File: config.mk
export PLATFORM = asap7
export DESIGN_NAME = adc_sample_sequencer
export DESIGN_NICKNAME = d
export VERILOG_FILES = /design/src/rtl/adc_sample_sequencer.sv
export SDC_FILE = /design/constraint.sdc
export NUM_CORES = 1
export LEC_CHECK = 0
export BUFFER_PORTS_ARGS = -buffer_cell BUFx2_ASAP7_75t_R
export CORE_ASPECT_RATIO = 1.1
export CORE_MARGIN = 1.2
export CORE_UTILIZATION = 40
export CORNER = TC
export DETAILED_ROUTE_END_ITERATION = 7
export PLACE_DENSITY = 0.6
export SYNTH_ARGS = -nofsm -noshare
export SYNTH_HDL_FRONTEND = slang
export SYNTH_SLANG_ARGS = --single-unit
File: constraint.sdc
# times in ps, capacitances in fF
create_clock -name clk -period 910 [get_ports clk]
set_input_delay 45.5 -clock clk [delete_from_list [all_inputs] [get_ports clk]]
set_output_delay 45.5 -clock clk [all_outputs]
set_load 5 [all_outputs]
File: src/rtl/adc_sample_sequencer.sv
// Periodic start/capture sequencer for an 8-bit SAR core with 2^AVG_LOG2 averaging.
// Result appears 1 clock after the final capture, is held until accepted and is overwritten (overrun) if not taken.
module adc_sample_sequencer #(
  parameter int SAMPLE_PERIOD = 64,
  parameter int AVG_LOG2      = 2,
  parameter int TIMEOUT       = 32
) (
  input  logic       clk,
  input  logic       rst_n,
  input  logic       enable,
  output logic       convStart,
  input  logic       convStop,
  input  logic [7:0] adcData,
  output logic [7:0] sampleData,
  output logic       sampleValid,
  input  logic       sampleReady,
  output logic       overrun,
  output logic       timeout,
  input  logic       clearFlags
);
  localparam int ACC_W = 8 + AVG_LOG2;
  localparam int CNT_W = AVG_LOG2 + 1;
  localparam logic [CNT_W-1:0] NUM_AVG     = CNT_W'(1 << AVG_LOG2);
  localparam logic [15:0]      PERIOD_LAST = 16'(SAMPLE_PERIOD - 1);
  localparam logic [7:0]       TO_LAST     = 8'(TIMEOUT - 1);

  typedef enum logic [2:0] {IDLE, START, WAIT_LOW, WAIT_HIGH, PERIOD} state_t;

  state_t           state;
  state_t           state_nxt;
  logic [15:0]      per_cnt;
  logic [7:0]       to_cnt;
  logic             start_cnt;
  logic [ACC_W-1:0] acc;
  logic [CNT_W-1:0] smp_cnt;
  logic             waiting;
  logic             capture;
  logic             to_expire;
  logic             per_done;
  logic             result_load;

  assign waiting     = (state == WAIT_LOW) || (state == WAIT_HIGH);
  assign capture     = (state == WAIT_HIGH) && convStop;
  // A done seen on the deadline edge still counts as a good conversion.
  assign to_expire   = waiting && !capture && (to_cnt == TO_LAST);
  assign per_done    = per_cnt >= PERIOD_LAST;
  assign result_load = smp_cnt == NUM_AVG;

  always_ff @(posedge clk or negedge rst_n) begin
    if (!rst_n) begin
      state <= IDLE;
    end else begin
      state <= state_nxt;
    end
  end

  always_comb begin
    state_nxt = state;
    case (state)
      IDLE: begin
        if (enable) state_nxt = START;
      end
      START: begin
        if (start_cnt) state_nxt = WAIT_LOW;
      end
      WAIT_LOW: begin
        if (to_expire) begin
          state_nxt = PERIOD;
        end else if (!convStop) begin
          state_nxt = WAIT_HIGH;
        end
      end
      WAIT_HIGH: begin
        if (capture || to_expire) state_nxt = PERIOD;
      end
      PERIOD: begin
        if (per_done) state_nxt = enable ? START : IDLE;
      end
      default: state_nxt = IDLE;
    endcase
  end

  always_comb begin
    convStart = 1'b1;
    if (state == START) convStart = 1'b0;
  end

  // Period counter restarts on every START entry so starts sit on a fixed grid.
  always_ff @(posedge clk or negedge rst_n) begin
    if (!rst_n) begin
      start_cnt <= 1'b0;
      per_cnt   <= 16'd0;
      to_cnt    <= 8'd0;
    end else begin
      start_cnt <= (state == START) ? ~start_cnt : 1'b0;
      if ((state != START) && (state_nxt == START)) begin
        per_cnt <= 16'd0;
      end else if (per_cnt != 16'hFFFF) begin
        per_cnt <= per_cnt + 16'd1;
      end
      to_cnt <= waiting ? to_cnt + 8'd1 : 8'd0;
    end
  end

  always_ff @(posedge clk or negedge rst_n) begin
    if (!rst_n) begin
      acc     <= '0;
      smp_cnt <= '0;
    end else if (result_load || (state == IDLE)) begin
      acc     <= '0;
      smp_cnt <= '0;
    end else if (capture) begin
      acc     <= acc + ACC_W'(adcData);
      smp_cnt <= smp_cnt + CNT_W'(1);
    end
  end

  always_ff @(posedge clk or negedge rst_n) begin
    if (!rst_n) begin
      sampleData  <= 8'd0;
      sampleValid <= 1'b0;
      overrun     <= 1'b0;
      timeout     <= 1'b0;
    end else begin
      if (result_load) begin
        sampleData  <= acc[ACC_W-1 -: 8];
        sampleValid <= 1'b1;
      end else if (sampleValid && sampleReady) begin
        sampleValid <= 1'b0;
      end
      if (result_load && sampleValid && !sampleReady) begin
        overrun <= 1'b1;
      end else if (clearFlags) begin
        overrun <= 1'b0;
      end
      if (to_expire) begin
        timeout <= 1'b1;
      end else if (clearFlags) begin
        timeout <= 1'b0;
      end
    end
  end

endmodule

After elaboration in Yosys (flattened, before gate mapping)
Index checks and enable logic that the tools add are counted.
- muxes and demuxes: 22
- order comparisons: 1
- bitwise gates (word level): 1
- $add $sub $neg: 4
- reduce and logical (&&, ||, !) cells: 18
- equal/unequal tests: 9
- operators by type and width (operator ; count):
    16-bit two-way mux ; 2
    3-bit two-way mux ; 8
    10-bit two-way mux ; 2
    16-bit by 1-bit adder with 16-bit output, second input constant ; 1
    16-bit by 6-bit greater-or-equal comparator with 1-bit output, second input constant ; 1
    16-bit inequality test, second input constant ; 1
    3-bit one-hot mux with 5 select lines ; 1
    10-bit by 8-bit adder with 10-bit output ; 1
    2-bit nonzero test ; 5
    8-bit by 1-bit adder with 8-bit output, second input constant ; 1
    8-bit by 5-bit == test with 1-bit output, second input constant ; 1
    1-bit two-way mux ; 8
    8-bit two-way mux ; 1
    1-bit logical AND ; 7
    3-bit by 1-bit == test with 1-bit output, second input constant ; 2
    3-bit by 2-bit == test with 1-bit output, second input constant ; 2
    3-bit == test, second input constant ; 2
    3-bit by 1-bit adder with 3-bit output, second input constant ; 1
    3-bit zero test ; 1
    1-bit logical OR ; 3
    3-bit by 1-bit inequality test with 1-bit output, second input constant ; 1
    1-bit zero test ; 2
    1-bit NOT ; 1
- register bits: 52
- word-level logic and storage cells: 65
- output and inout bits: 12
- bits of input ports: 14

Longest topological paths before layout
Gate-level depths: netlist of the first run.
- depth after elaboration: 11
- mapped depth: 11
- mapped depth without buffers: 11

Worst setup path after synthesis of the first run
No wires, ideal clock.
- path type: reg2reg
- from: register per_cnt[0]
- to: register per_cnt[0]
- setup slack: 517.8 ps
- library setup time: 18.9 ps
- clock period less this slack: 392.2 ps
- required time: 891.1 ps
- stages on the path, launching flop included: 10
- path buffers: 1
- data arrival time: 373.3 ps
- path through: DFFASRHQNx1 OR5x1 OR3x1 OR3x1 OR3x1 OR3x1 OR2x6 NOR2x2 BUFx6f AO21x2
- longest elaborated chain between the ends: 6
- elaborated cells on any way between the ends: 10
- classes of those cells: add/sub: 1; order compare: 1; eq/ne: 2; mux: 4; reduce/logical: 2
- ends and longest elaborated chain (element ; RTL line ; source):
    start, declared ; 31 ; logic [15:0] per_cnt;
    start signal, assigned ; 99 ; per_cnt <= per_cnt + 16'd1;
    16-bit by 6-bit greater-or-equal comparator with 1-bit output ; 46 ; assign per_done = per_cnt >= PERIOD_LAST;
    3-bit two-way mux ; 77 ; if (per_done) state_nxt = enable ? START : IDLE;
    3-bit one-hot mux with 5 select lines ; 59 ; case (state)
    3-bit by 1-bit == test with 1-bit output ; 96 ; if ((state != START) && (state_nxt == START)) begin
    1-bit logical AND ; 96 ;
    16-bit two-way mux / 2-bit nonzero test (equally long branches) ; n/a ;
Several ways; a longest one is shown, not always the timed one. The select of a mux whose other input is x is not followed.
A chain may end at the register's enable or synchronous reset.

Worst setup path in the final report of the first run
- from: register per_cnt[0]
- to: register per_cnt[10]
Same word-level chain as after synthesis.

==> flow_metrics.env, run 1 <==
export IMPL_detailedRoute_firstIterationViolations=37
export IMPL_max_vdd_ir_drop_mv=1.25
export IMPL_yosys_warnings=1
export IMPL_routed_wl_um=675
export IMPL_worst_clock_skew_ps=6.49
export IMPL_mappedNetlistArea_sq_um=42.2
export IMPL_synth_seq_area_share_pct=46.8
export IMPL_sequential_cell_area_sq_um=19.7
export IMPL_power_after_layout_mw=0.210
export IMPL_cts_buffers=5
export IMPL_multiInputGateArea_sq_um=19.8
export IMPL_hold_path_depth=3
export IMPL_areaGrowthSynthToFinish_pct=15.4
export IMPL_finalCriticalPeriod_ps=415
export IMPL_routed_via_count=2705
export IMPL_first_global_vias=2526
export IMPL_ys_types=35
export IMPL_numPortBuffers=25
export IMPL_timing_hold_worst_endpoint="sampleValid"
export IMPL_arrival_time_at_the_worst_endpoint_ps=459
export IMPL_r2r_slack_ps=495
export IMPL_rsz0062_at_grt="no"
export IMPL_relSlewSlack_pct=24.8
export IMPL_cts_tree="done"
export IMPL_clkLatencyLatePin_ps=58
export IMPL_hold_viol_final=0
export IMPL_synth_avg_cell_area_sq_um=0.144
export IMPL_fillerInstances=558
export IMPL_ys_seq_elements=52
export IMPL_grt_overflow_total=0
export IMPL_p_switching_mw=0.0842
export IMPL_hp_start="sampleReady"
export IMPL_nets=381
export IMPL_drc_errors=0
export IMPL_cts_buffer_depth=2
export IMPL_reg2reg_depth=8
export IMPL_timing_rr_start="per_cnt[0]"
export IMPL_worstSetupStartpointType="flip-flop"
export IMPL_route_detailed_vias_per_inst=6.08
export IMPL_start_util_pct=41.2
export IMPL_critPathMaxFanout=14
export IMPL_resized_after_cts=0
export IMPL_core_region_sq_um=102
export IMPL_placementRows=39
export IMPL_period_share_pct=45.6
export IMPL_r2r_end="per_cnt[10]"
export IMPL_report_final_slew_viol_count=0
export IMPL_internal_power_mw=0.126
export IMPL_die_y_um=13.2
export IMPL_finalInstanceArea_sq_um=48.6
export IMPL_timing_worst_slew_pin_value_ps=241
export IMPL_min_delay_path_class="in2reg"
export IMPL_combPwrFrac_pct=43.4
export IMPL_grt_first_pass_wirelength_um=1120
export IMPL_fmaxAchievable_mhz=2410
export IMPL_commonest_cells_after_routing_fill_and_taps_aside="DFFASRHQNx1_ASAP7_75t_R (52), TIEHIx1_ASAP7_75t_R (52), INVx1_ASAP7_75t_R (42)"
export IMPL_weighted_congestion_at_the_end_of_routability_driven_global_placement=0.535
export IMPL_number_of_antenna_violating_nets_in_the_routed_design=0
export IMPL_leakage_nw=34.3
export IMPL_max_h_tree_level=2
export IMPL_gr_usage_all_layers_pct=5.14
export IMPL_outcome="finished clean"
export IMPL_path_clk_slew_ps=48
export IMPL_antenna_cells_inserted=0
export IMPL_grt_start_max_net_pins=53
export IMPL_critical_path_endpoint_type="flip-flop"
export IMPL_fp_dieW_um=12.2
export IMPL_switching_share_pct=40.1
export IMPL_seq_power_share_pct=38.9
export IMPL_setup_buffers_after_cts=0
export IMPL_drt_pass1_iter_count=3
export IMPL_root_buffer="BUFx2_ASAP7_75t_R"
export IMPL_timing_critical_path_required_ps=954
export IMPL_detailedPlacementHpwl_um=484
export IMPL_max_cap_violations=0
export IMPL_setup_tns_final_ps=0
export IMPL_cp_class="reg2reg"
export IMPL_wl_per_cell_um=1.52
export IMPL_powerDensity_nw_per_um2=4320
export IMPL_post_synth_inst_count=292
export IMPL_dieArea_sq_um=160
export IMPL_cts_sinks=52
export IMPL_post_route_cells_drive_above_1_share_pct=30.0
export IMPL_share_clk_of_total_power_pct=17.7
export IMPL_number_of_top_level_pins=26
export IMPL_final_setup_viol_count=0
export IMPL_postPlaceCellArea_sq_um=47.7
export IMPL_post_route_util_pct=47.5
-- stage by stage --
| step | worst slack (ps) | std cells | hold slack [ps] |
|---|---|---|---|
| final | 495 | 445 | 3.41 |
| after global routing | 483 | 445 | 0.471 |
| after CTS | 494 | 445 | 1.06 |
| after detailed placement | 502 | 436 | 64.8 |
| after global placement | 504 | 436 | 65.5 |
| after floorplan | 518 | 343 | 24.3 |
-- flip-flops by register name, summed over array words and instances (netlist names) --
register,cells
to_cnt,8
state,3
overrun,1
sampleData,8
sampleValid,1
acc,10
smp_cnt,3
per_cnt,16
start_cnt,1
timeout,1
-- power groups by stage --
stage / Sequential (mW) / Clock (mW) / Combinational [mW]
after global routing: 0.0825 / 0.0403 / 0.0960
final: 0.0816 / 0.0372 / 0.0910
after detailed placement: 0.0838 / 0 / 0.0912
after floorplan: 0.0799 / 0 / 0.0813
after CTS: 0.0817 / 0.0385 / 0.0918
after global placement: 0.0835 / 0 / 0.0907
-- timing repair --
action,4_1_cts,5_1_grt
setup endpoints to repair,0,0
hold buffers,1,0
hold endpoints to repair,1,0
-- logic make-up after synthesis --
family / after synthesis / share of synthesized area (%)
AO/OA/AOI/OAI: 56 / 14.8
XOR/XNOR: 19 / 7.23
adder cells (fa/ha/maj): 7 / 2.35
buffers and inverters: 52 / 6.26
flip-flops: 52 / 46.8
other: 1 / 0.104
AND/OR/NAND/NOR: 105 / 22.4
-- synth_stat cells --
| library cell | n | share of area [%] |
|---|---|---|
| AND3x1_ASAP7_75t_R | 28 | 5.8 |
| AND2x2_ASAP7_75t_R | 10 | 2.1 |
| MAJx2_ASAP7_75t_R | 6 | 1.9 |
| AOI21x1_ASAP7_75t_R | 1 | 0.28 |
| OA22x2_ASAP7_75t_R | 1 | 0.35 |
| AO21x2_ASAP7_75t_R | 10 | 2.4 |
| AND5x1_ASAP7_75t_R | 1 | 0.28 |
| OR2x2_ASAP7_75t_R | 9 | 1.9 |
| OR3x1_ASAP7_75t_R | 19 | 3.9 |
| NAND2x1_ASAP7_75t_R | 24 | 5.0 |
| TIEHIx1_ASAP7_75t_R | 1 | 0.10 |
| AO21x1_ASAP7_75t_R | 8 | 1.7 |
| OA21x2_ASAP7_75t_R | 15 | 3.6 |
| BUFx2_ASAP7_75t_R | 9 | 1.6 |
| AO22x1_ASAP7_75t_R | 2 | 0.62 |
| OA33x2_ASAP7_75t_R | 1 | 0.35 |
| AOI22x1_ASAP7_75t_R | 1 | 0.35 |
| FAx1_ASAP7_75t_R | 1 | 0.48 |
| OR5x1_ASAP7_75t_R | 1 | 0.28 |
| NOR2x2_ASAP7_75t_R | 1 | 0.35 |
| XNOR2x2_ASAP7_75t_R | 6 | 2.3 |
| OA211x2_ASAP7_75t_R | 2 | 0.55 |
| AOI221x1_ASAP7_75t_R | 1 | 0.48 |
| BUFx6f_ASAP7_75t_R | 1 | 0.35 |
| AO221x1_ASAP7_75t_R | 2 | 0.69 |
| OR4x1_ASAP7_75t_R | 1 | 0.24 |
| AND4x1_ASAP7_75t_R | 4 | 0.97 |
| XOR2x2_ASAP7_75t_R | 13 | 4.9 |
| OR2x6_ASAP7_75t_R | 1 | 0.42 |
| OA222x2_ASAP7_75t_R | 1 | 0.42 |
| INVx1_ASAP7_75t_R | 42 | 4.4 |
| NOR2x1_ASAP7_75t_R | 6 | 1.2 |
| AO32x1_ASAP7_75t_R | 1 | 0.28 |
| OAI21x1_ASAP7_75t_R | 10 | 2.8 |
| DFFASRHQNx1_ASAP7_75t_R | 52 | 47 |
-- worst max-delay path, stage by stage, from the launching register on --
cell and delay, ps:
DFFASRHQNx1_ASAP7_75t_R 84, OR5x1_ASAP7_75t_R 55, OR3x1_ASAP7_75t_R 41, OR3x1_ASAP7_75t_R 43
OR3x1_ASAP7_75t_R 44, OR3x1_ASAP7_75t_R 42, OR2x6_ASAP7_75t_R 33, NOR2x2_ASAP7_75t_R 27
OR2x2_ASAP7_75t_R 30
-- area by class of cell --
type	count	area share (%)
Clock buffer	7	1.59
Tie cell	52	4.68
Tap cell	78	4.68
Sequential cell	52	40.5
Multi-Input combinational cell	187	40.6
Inverter	42	3.78
Clock inverter	1	0.210
Timing Repair Buffer	26	3.90
-- routing by layer --
metal / up-vias / wire, um / GRT usage (%) / share of wire, %
M4: 19 / 40 / 1.64 / 5.9
M5: 0 / 16 / 1.40 / 2.4
M2: 1536 / 278 / 11.3 / 41
M7: - / 0 / 0 / 0
M1: 1061 / - / - / -
M3: 89 / 340 / 10.6 / 50
M6: 0 / 0 / 0 / 0
-- worst max-delay path by stage --
| stage | startpoint | endpoint | slack, ps | depth (start not counted) |
|---|---|---|---|---|
| final | per_cnt[0] | per_cnt[10] | 495 | 8 |
| after global routing | per_cnt[0] | per_cnt[10] | 483 | 8 |
| after CTS | per_cnt[0] | per_cnt[10] | 494 | 8 |
| after detailed placement | per_cnt[0] | per_cnt[10] | 502 | 8 |
| after global placement | per_cnt[0] | per_cnt[8] | 504 | 8 |
| after floorplan | per_cnt[0] | per_cnt[0] | 518 | 9 |
No activity file was read; power rests on OpenSTA's default activity.
==> run 2, diff against run 1 <==
==> constraint.sdc (replaced) <==
# times in ps, capacitances in fF
create_clock -name clk -period 385 [get_ports clk]
set_input_delay 19.25 -clock clk [delete_from_list [all_inputs] [get_ports clk]]
set_output_delay 19.25 -clock clk [all_outputs]
set_load 5 [all_outputs]
==> run 2 against run 1 <==
- the run now ends with hold timing unresolved
- sequential power is 130% higher
- clock skew decreased by 0.058 ps
- worst setup slack lost 480 ps
- fmax up 12%
- power is 140% higher
- final area is 3.4% higher
- register-to-register slack worse by 480 ps
- largest cell class unchanged
==> flow_metrics.env, run 2 (same netlist as run 1, synthesis figures left out) <==
export IMPL_finalCriticalPeriod_ps=371
export IMPL_worstSetupStartpointType="flip-flop"
export IMPL_number_of_antenna_violating_nets_in_the_routed_design=0
export IMPL_timing_rr_start="per_cnt[4]"
export IMPL_post_route_cells_drive_above_1_share_pct=33.3
export IMPL_cts_buffers=5
export IMPL_drc_errors=0
export IMPL_cp_class="reg2reg"
export IMPL_reg2reg_depth=8
export IMPL_weighted_congestion_at_the_end_of_routability_driven_global_placement=0.530
export IMPL_hold_viol_final=2
export IMPL_final_cells=465
export IMPL_start_util_pct=41.2
export IMPL_timing_critical_path_required_ps=436
export IMPL_critical_path_endpoint_type="flip-flop"
export IMPL_r2r_slack_ps=14
export IMPL_max_h_tree_level=2
export IMPL_largest_register="per_cnt"
export IMPL_period_share_pct=96.5
export IMPL_rsz0062_at_grt="no"
export IMPL_arrival_time_at_the_worst_endpoint_ps=422
export IMPL_fillerInstances=571
export IMPL_number_of_top_level_pins=26
export IMPL_timing_worst_slew_pin_value_ps=226
export IMPL_leakage_nw=36.8
export IMPL_core_region_sq_um=102
export IMPL_antenna_cells_inserted=0
export IMPL_worst_clock_skew_ps=6.43
export IMPL_report_final_slew_viol_count=0
export IMPL_routed_via_count=2778
export IMPL_grt_first_pass_wirelength_um=1160
export IMPL_root_buffer="BUFx2_ASAP7_75t_R"
export IMPL_drt_pass1_iter_count=2
export IMPL_gr_usage_all_layers_pct=5.41
export IMPL_route_detailed_vias_per_inst=5.97
export IMPL_cts_buffer_depth=2
export IMPL_outcome="finished with violations"
export IMPL_max_vdd_ir_drop_mv=2.62
export IMPL_fmaxAchievable_mhz=2690
export IMPL_powerDensity_nw_per_um2=10200
export IMPL_grt_start_max_net_pins=53
export IMPL_clkLatencyLatePin_ps=60
export IMPL_cts_tree="done"
export IMPL_detailedRoute_firstIterationViolations=62
export IMPL_min_delay_path_class="in2async"
export IMPL_largest_reg_flops=16
export IMPL_relSlewSlack_pct=29.4
export IMPL_routed_wl_um=702
export IMPL_power_after_layout_mw=0.512
export IMPL_detailedPlacementHpwl_um=493
export IMPL_first_global_vias=2554
export IMPL_top_regs="per_cnt x16, acc x10"
export IMPL_numPortBuffers=25
export IMPL_commonest_cells_after_routing_fill_and_taps_aside="DFFASRHQNx1_ASAP7_75t_R (52), TIEHIx1_ASAP7_75t_R (52), INVx1_ASAP7_75t_R (42)"
export IMPL_r2r_end="per_cnt[7]"
export IMPL_final_setup_viol_count=0
export IMPL_grt_overflow_total=0
export IMPL_cts_sinks=52
export IMPL_placementRows=39
export IMPL_placed_instances=446
export IMPL_violations="hold timing"
export IMPL_nets=401
export IMPL_post_route_util_pct=49.1
export IMPL_path_clk_slew_ps=50
export IMPL_critPathMaxFanout=7
export IMPL_areaGrowthSynthToFinish_pct=19.2
export IMPL_detailedPlace_worstSlack_ps=13.6
export IMPL_wl_per_cell_um=1.51
export IMPL_dieArea_sq_um=160
export IMPL_whs_ps=-0.866
export IMPL_max_cap_violations=0
export IMPL_die_y_um=13.2
export IMPL_fp_dieW_um=12.2
export IMPL_post_route_worst_setup_slack_ps=13.6
==> run 2: cell count changes in the layout (fill, tap and decap cells not counted), sizes merged <==
| cell | previous run | this run |
|---|---|---|
| BUF | 33 | 52 |
| NOR2 | 7 | 8 |
==> run 2: what timing repair did <==
action                                  4_1_cts  5_1_grt
setup buffers                                 0        2
hold buffers                                  7        1
endpoints found under the setup margin        0        6
gates resized for setup                       0        0
endpoints found under the hold margin         5        1
==> run 2: critical path, stage by stage (launching register included) <==
cell                     delay [ps]
DFFASRHQNx1_ASAP7_75t_R          70
OR5x1_ASAP7_75t_R                58
OR3x1_ASAP7_75t_R                35
OR3x1_ASAP7_75t_R                33
OR3x1_ASAP7_75t_R                34
OR3x1_ASAP7_75t_R                39
OR2x6_ASAP7_75t_R                34
NOR2x1_ASAP7_75t_R               29
AO21x2_ASAP7_75t_R               26
==> run 2: layout make-up <==
type | count | area (sq um) | share of cell area [%]
Clock inverter | 1 | 0.117 | 0.232
Inverter | 42 | 1.84 | 3.66
Sequential cell | 52 | 19.7 | 39.2
Clock buffer | 7 | 0.744 | 1.48
Multi-Input combinational cell | 188 | 19.8 | 39.5
Timing Repair Buffer | 45 | 3.46 | 6.88
Tie cell | 52 | 2.27 | 4.53
Tap cell | 78 | 2.27 | 4.53
==> run 2: layer usage <==
| layer | routed length [um] | global-route usage [%] | up-vias |
|---|---|---|---|
| M4 | 48 | 1.78 | 15 |
| M7 | 0 | 0 | - |
| M2 | 283 | 12.0 | 1567 |
| M5 | 16 | 1.55 | 0 |
| M1 | - | - | 1102 |
| M6 | 0 | 0 | 0 |
| M3 | 354 | 11.0 | 94 |
==> run 2: worst max-delay path by stage <==
stage          startpoint           to  slack [ps]  cells past startpoint
2_1_floorplan  per_cnt[0]   per_cnt[0]          -7                      9
3_3_place_gp   per_cnt[4]   per_cnt[2]          19                      8
3_5_place_dp   per_cnt[4]  per_cnt[10]          14                      8
4_1_cts        per_cnt[4]   per_cnt[8]           4                      8
5_1_grt        per_cnt[4]   per_cnt[0]           4                      8
6_report       per_cnt[4]   per_cnt[7]          14                      8
==> run 2: report_power, final <==
group / internal [mW] / total [mW] / switching (mW) / leakage, nW
Sequential: 0.158 / 0.189 / 0.0303 / 7.71
Clock: 0.0348 / 0.0883 / 0.0535 / 1.04
Combinational: 0.115 / 0.235 / 0.120 / 28.1
Total: 0.308 / 0.512 / 0.204 / 36.8
==> run 2: stage by stage <==
step / TNS (ps) / hold slack, ps / instance area (sq um)
2_1_floorplan: -71.0 / -1.91 / 44.4
3_3_place_gp: 0 / 48.6 / 48.6
3_5_place_dp: 0 / 48.6 / 48.6
4_1_cts: 0 / 1.96 / 49.9
5_1_grt: 0 / 1.42 / 50.3
6_report: 0 / -0.866 / 50.3
==> run 3, diff against run 2 <==
--- a/config.mk
+++ b/config.mk
@@ -6,12 +6,15 @@
 export NUM_CORES = 1
 export LEC_CHECK = 0
 export BUFFER_PORTS_ARGS = -buffer_cell BUFx2_ASAP7_75t_R
+export CELL_PAD_IN_SITES_DETAIL_PLACEMENT = 1
+export CELL_PAD_IN_SITES_GLOBAL_PLACEMENT = 1
 export CORE_ASPECT_RATIO = 1.1
 export CORE_MARGIN = 1.2
 export CORE_UTILIZATION = 40
 export CORNER = TC
 export DETAILED_ROUTE_END_ITERATION = 7
-export PLACE_DENSITY = 0.6
+export HOLD_SLACK_MARGIN = 6.0
+export PLACE_DENSITY = 0.7
 export SYNTH_ARGS = -nofsm -noshare
 export SYNTH_HDL_FRONTEND = slang
 export SYNTH_SLANG_ARGS = --single-unit
==> run 3 against run 2 <==
- the run now ends clean
- clock power is 17% lower
- sequential cell count unchanged
- first-iteration DRC count rose by 35%
- worst hold slack improved by 14 ps
- clock skew is 1.8 ps higher
- critical path type unchanged
- critical endpoint is now per_cnt[5]
- largest cell class unchanged
==> flow_metrics.env, run 3 (same netlist as run 1, synthesis figures left out) <==
export IMPL_outcome="finished clean"
export IMPL_numPortBuffers=25
export IMPL_grt_first_pass_wirelength_um=1280
export IMPL_core_region_sq_um=102
export IMPL_cts_buffer_depth=2
export IMPL_number_of_top_level_pins=26
export IMPL_detailedPlacementHpwl_um=543
export IMPL_routed_via_count=2850
export IMPL_rsz0062_at_grt="no"
export IMPL_final_setup_viol_count=0
export IMPL_wl_per_cell_um=1.62
export IMPL_grt_start_max_net_pins=53
export IMPL_drc_errors=0
export IMPL_route_detailed_vias_per_inst=6.05
export IMPL_max_h_tree_level=2
export IMPL_cp_class="reg2reg"
export IMPL_leakage_nw=36.8
export IMPL_postPlaceCellArea_sq_um=48.6
export IMPL_report_final_slew_viol_count=0
export IMPL_routed_wl_um=763
export IMPL_resized_after_cts=0
export IMPL_grt_overflow_total=0
export IMPL_detailedRoute_firstIterationViolations=84
export IMPL_worst_clock_skew_ps=8.19
export IMPL_max_vdd_ir_drop_mv=2.84
export IMPL_antenna_cells_inserted=0
export IMPL_hold_viol_final=0
export IMPL_finalCriticalPeriod_ps=374
export IMPL_timing_worst_slew_pin_value_ps=234
export IMPL_root_buffer="BUFx2_ASAP7_75t_R"
export IMPL_fmaxAchievable_mhz=2680
export IMPL_finalInstanceArea_sq_um=50.5
export IMPL_worstSetupStartpointType="flip-flop"
export IMPL_final_cells=471
export IMPL_critical_path_endpoint_type="flip-flop"
export IMPL_relSlewSlack_pct=26.9
export IMPL_sequential_cell_area_sq_um=19.7
export IMPL_first_global_vias=2821
export IMPL_areaGrowthSynthToFinish_pct=19.7
export IMPL_powerDensity_nw_per_um2=9860
export IMPL_weighted_congestion_at_the_end_of_routability_driven_global_placement=0.518
export IMPL_commonest_cells_after_routing_fill_and_taps_aside="DFFASRHQNx1_ASAP7_75t_R (52), TIEHIx1_ASAP7_75t_R (52), BUFx2_ASAP7_75t_R (45)"
export IMPL_post_route_cells_drive_above_1_share_pct=34.4
export IMPL_placed_instances=446
export IMPL_die_y_um=13.2
export IMPL_min_delay_path_class="in2async"
export IMPL_cts_buffers=5
export IMPL_cts_tree="done"
export IMPL_max_cap_violations=0
export IMPL_grt_busiest_layer="M3"
export IMPL_fp_dieW_um=12.2
export IMPL_drt_pass1_iter_count=2
export IMPL_critPathMaxFanout=7
export IMPL_timing_critical_path_required_ps=437
export IMPL_fillerInstances=697
export IMPL_arrival_time_at_the_worst_endpoint_ps=426
export IMPL_gr_usage_m3_pct=12.7
export IMPL_dieArea_sq_um=160
export IMPL_whs_ps=12.9
export IMPL_power_after_layout_mw=0.498
export IMPL_clkLatencyLatePin_ps=62
export IMPL_placementRows=39
export IMPL_cts_sinks=52
export IMPL_path_clk_slew_ps=53
export IMPL_nets=407
export IMPL_top_regs="per_cnt x16, acc x10"
export IMPL_multiInputGateArea_sq_um=19.8
export IMPL_largest_register="per_cnt"
export IMPL_grt_util_m4_pct=1.69
export IMPL_number_of_antenna_violating_nets_in_the_routed_design=0
export IMPL_gr_usage_all_layers_pct=5.94
export IMPL_start_util_pct=41.2
export IMPL_largest_reg_flops=16
export IMPL_grt_util_m2_pct=12.6
export IMPL_period_share_pct=97.1
## run 3: cell count changes in the layout (fill, tap and decap cells not counted), sizes merged
cell / delta
BUF: +4
INV: +2
## run 3: final timing paths
| path | cells after the start | to | slack (ps) | start |
|---|---|---|---|---|
| setup / recovery | 8 | per_cnt[5] | 11 | per_cnt[4] |
| hold / removal | 2 | per_cnt[7] | 13 | rst_n |
| setup reg to reg | 8 | per_cnt[5] | 11 | per_cnt[4] |
| hold reg to reg | 1 | start_cnt | 65 | start_cnt |
| max in group asynchronous | 2 | start_cnt | 321 | rst_n |
| min in group clk | 5 | state[0] | 15 | convStop |
## run 3: final cells by class
class | instances | area share [%]
multi-input combinational | 188 | 39.3
sequential | 52 | 39.1
timing repair buffer | 51 | 7.69
tap | 78 | 4.51
tie | 52 | 4.51
inverter | 42 | 3.64
clock buffer | 5 | 0.722
clock inverter | 3 | 0.549
## run 3: per-layer routing
| metal | wire length [um] | share of wire (%) |
|---|---|---|
| M7 | 0 | 0 |
| M6 | 0 | 0 |
| M5 | 21 | 2.8 |
| M4 | 37 | 4.8 |
| M3 | 402 | 53 |
| M2 | 301 | 39 |
## run 3: worst max-delay path: stages (launching register included)
cell and delay (ps):
DFFASRHQNx1_ASAP7_75t_R 71, OR5x1_ASAP7_75t_R 58, OR3x1_ASAP7_75t_R 36, OR3x1_ASAP7_75t_R 34, OR3x1_ASAP7_75t_R 35, OR3x1_ASAP7_75t_R 40
OR2x6_ASAP7_75t_R 34, NOR2x1_ASAP7_75t_R 30, AO21x2_ASAP7_75t_R 26
## run 3: power by group
part	internal [mW]	switching [mW]	leakage (nW)	total, mW
logic	0.114	0.121	28.4	0.235
clock network	0.0178	0.0555	0.674	0.0733
registers	0.158	0.0313	7.71	0.190
total	0.290	0.208	36.8	0.498
## run 3: per-stage QoR
stage / utilization (%) / setup WS [ps] / setup TNS, ps
finish: 49.3 / 11.2 / 0
global route: 49.3 / 2.18 / 0
CTS: 49.1 / 0.273 / 0
detailed placement: 47.4 / 12.1 / 0
global placement: 47.4 / 18.1 / 0
floorplan: - / -7.17 / -71.0
## run 3: repair_timing
action	in CTS	in global routing
setup endpoints to repair	0	5
setup buffers	0	1
hold endpoints to repair	61	0
hold buffers	15	0
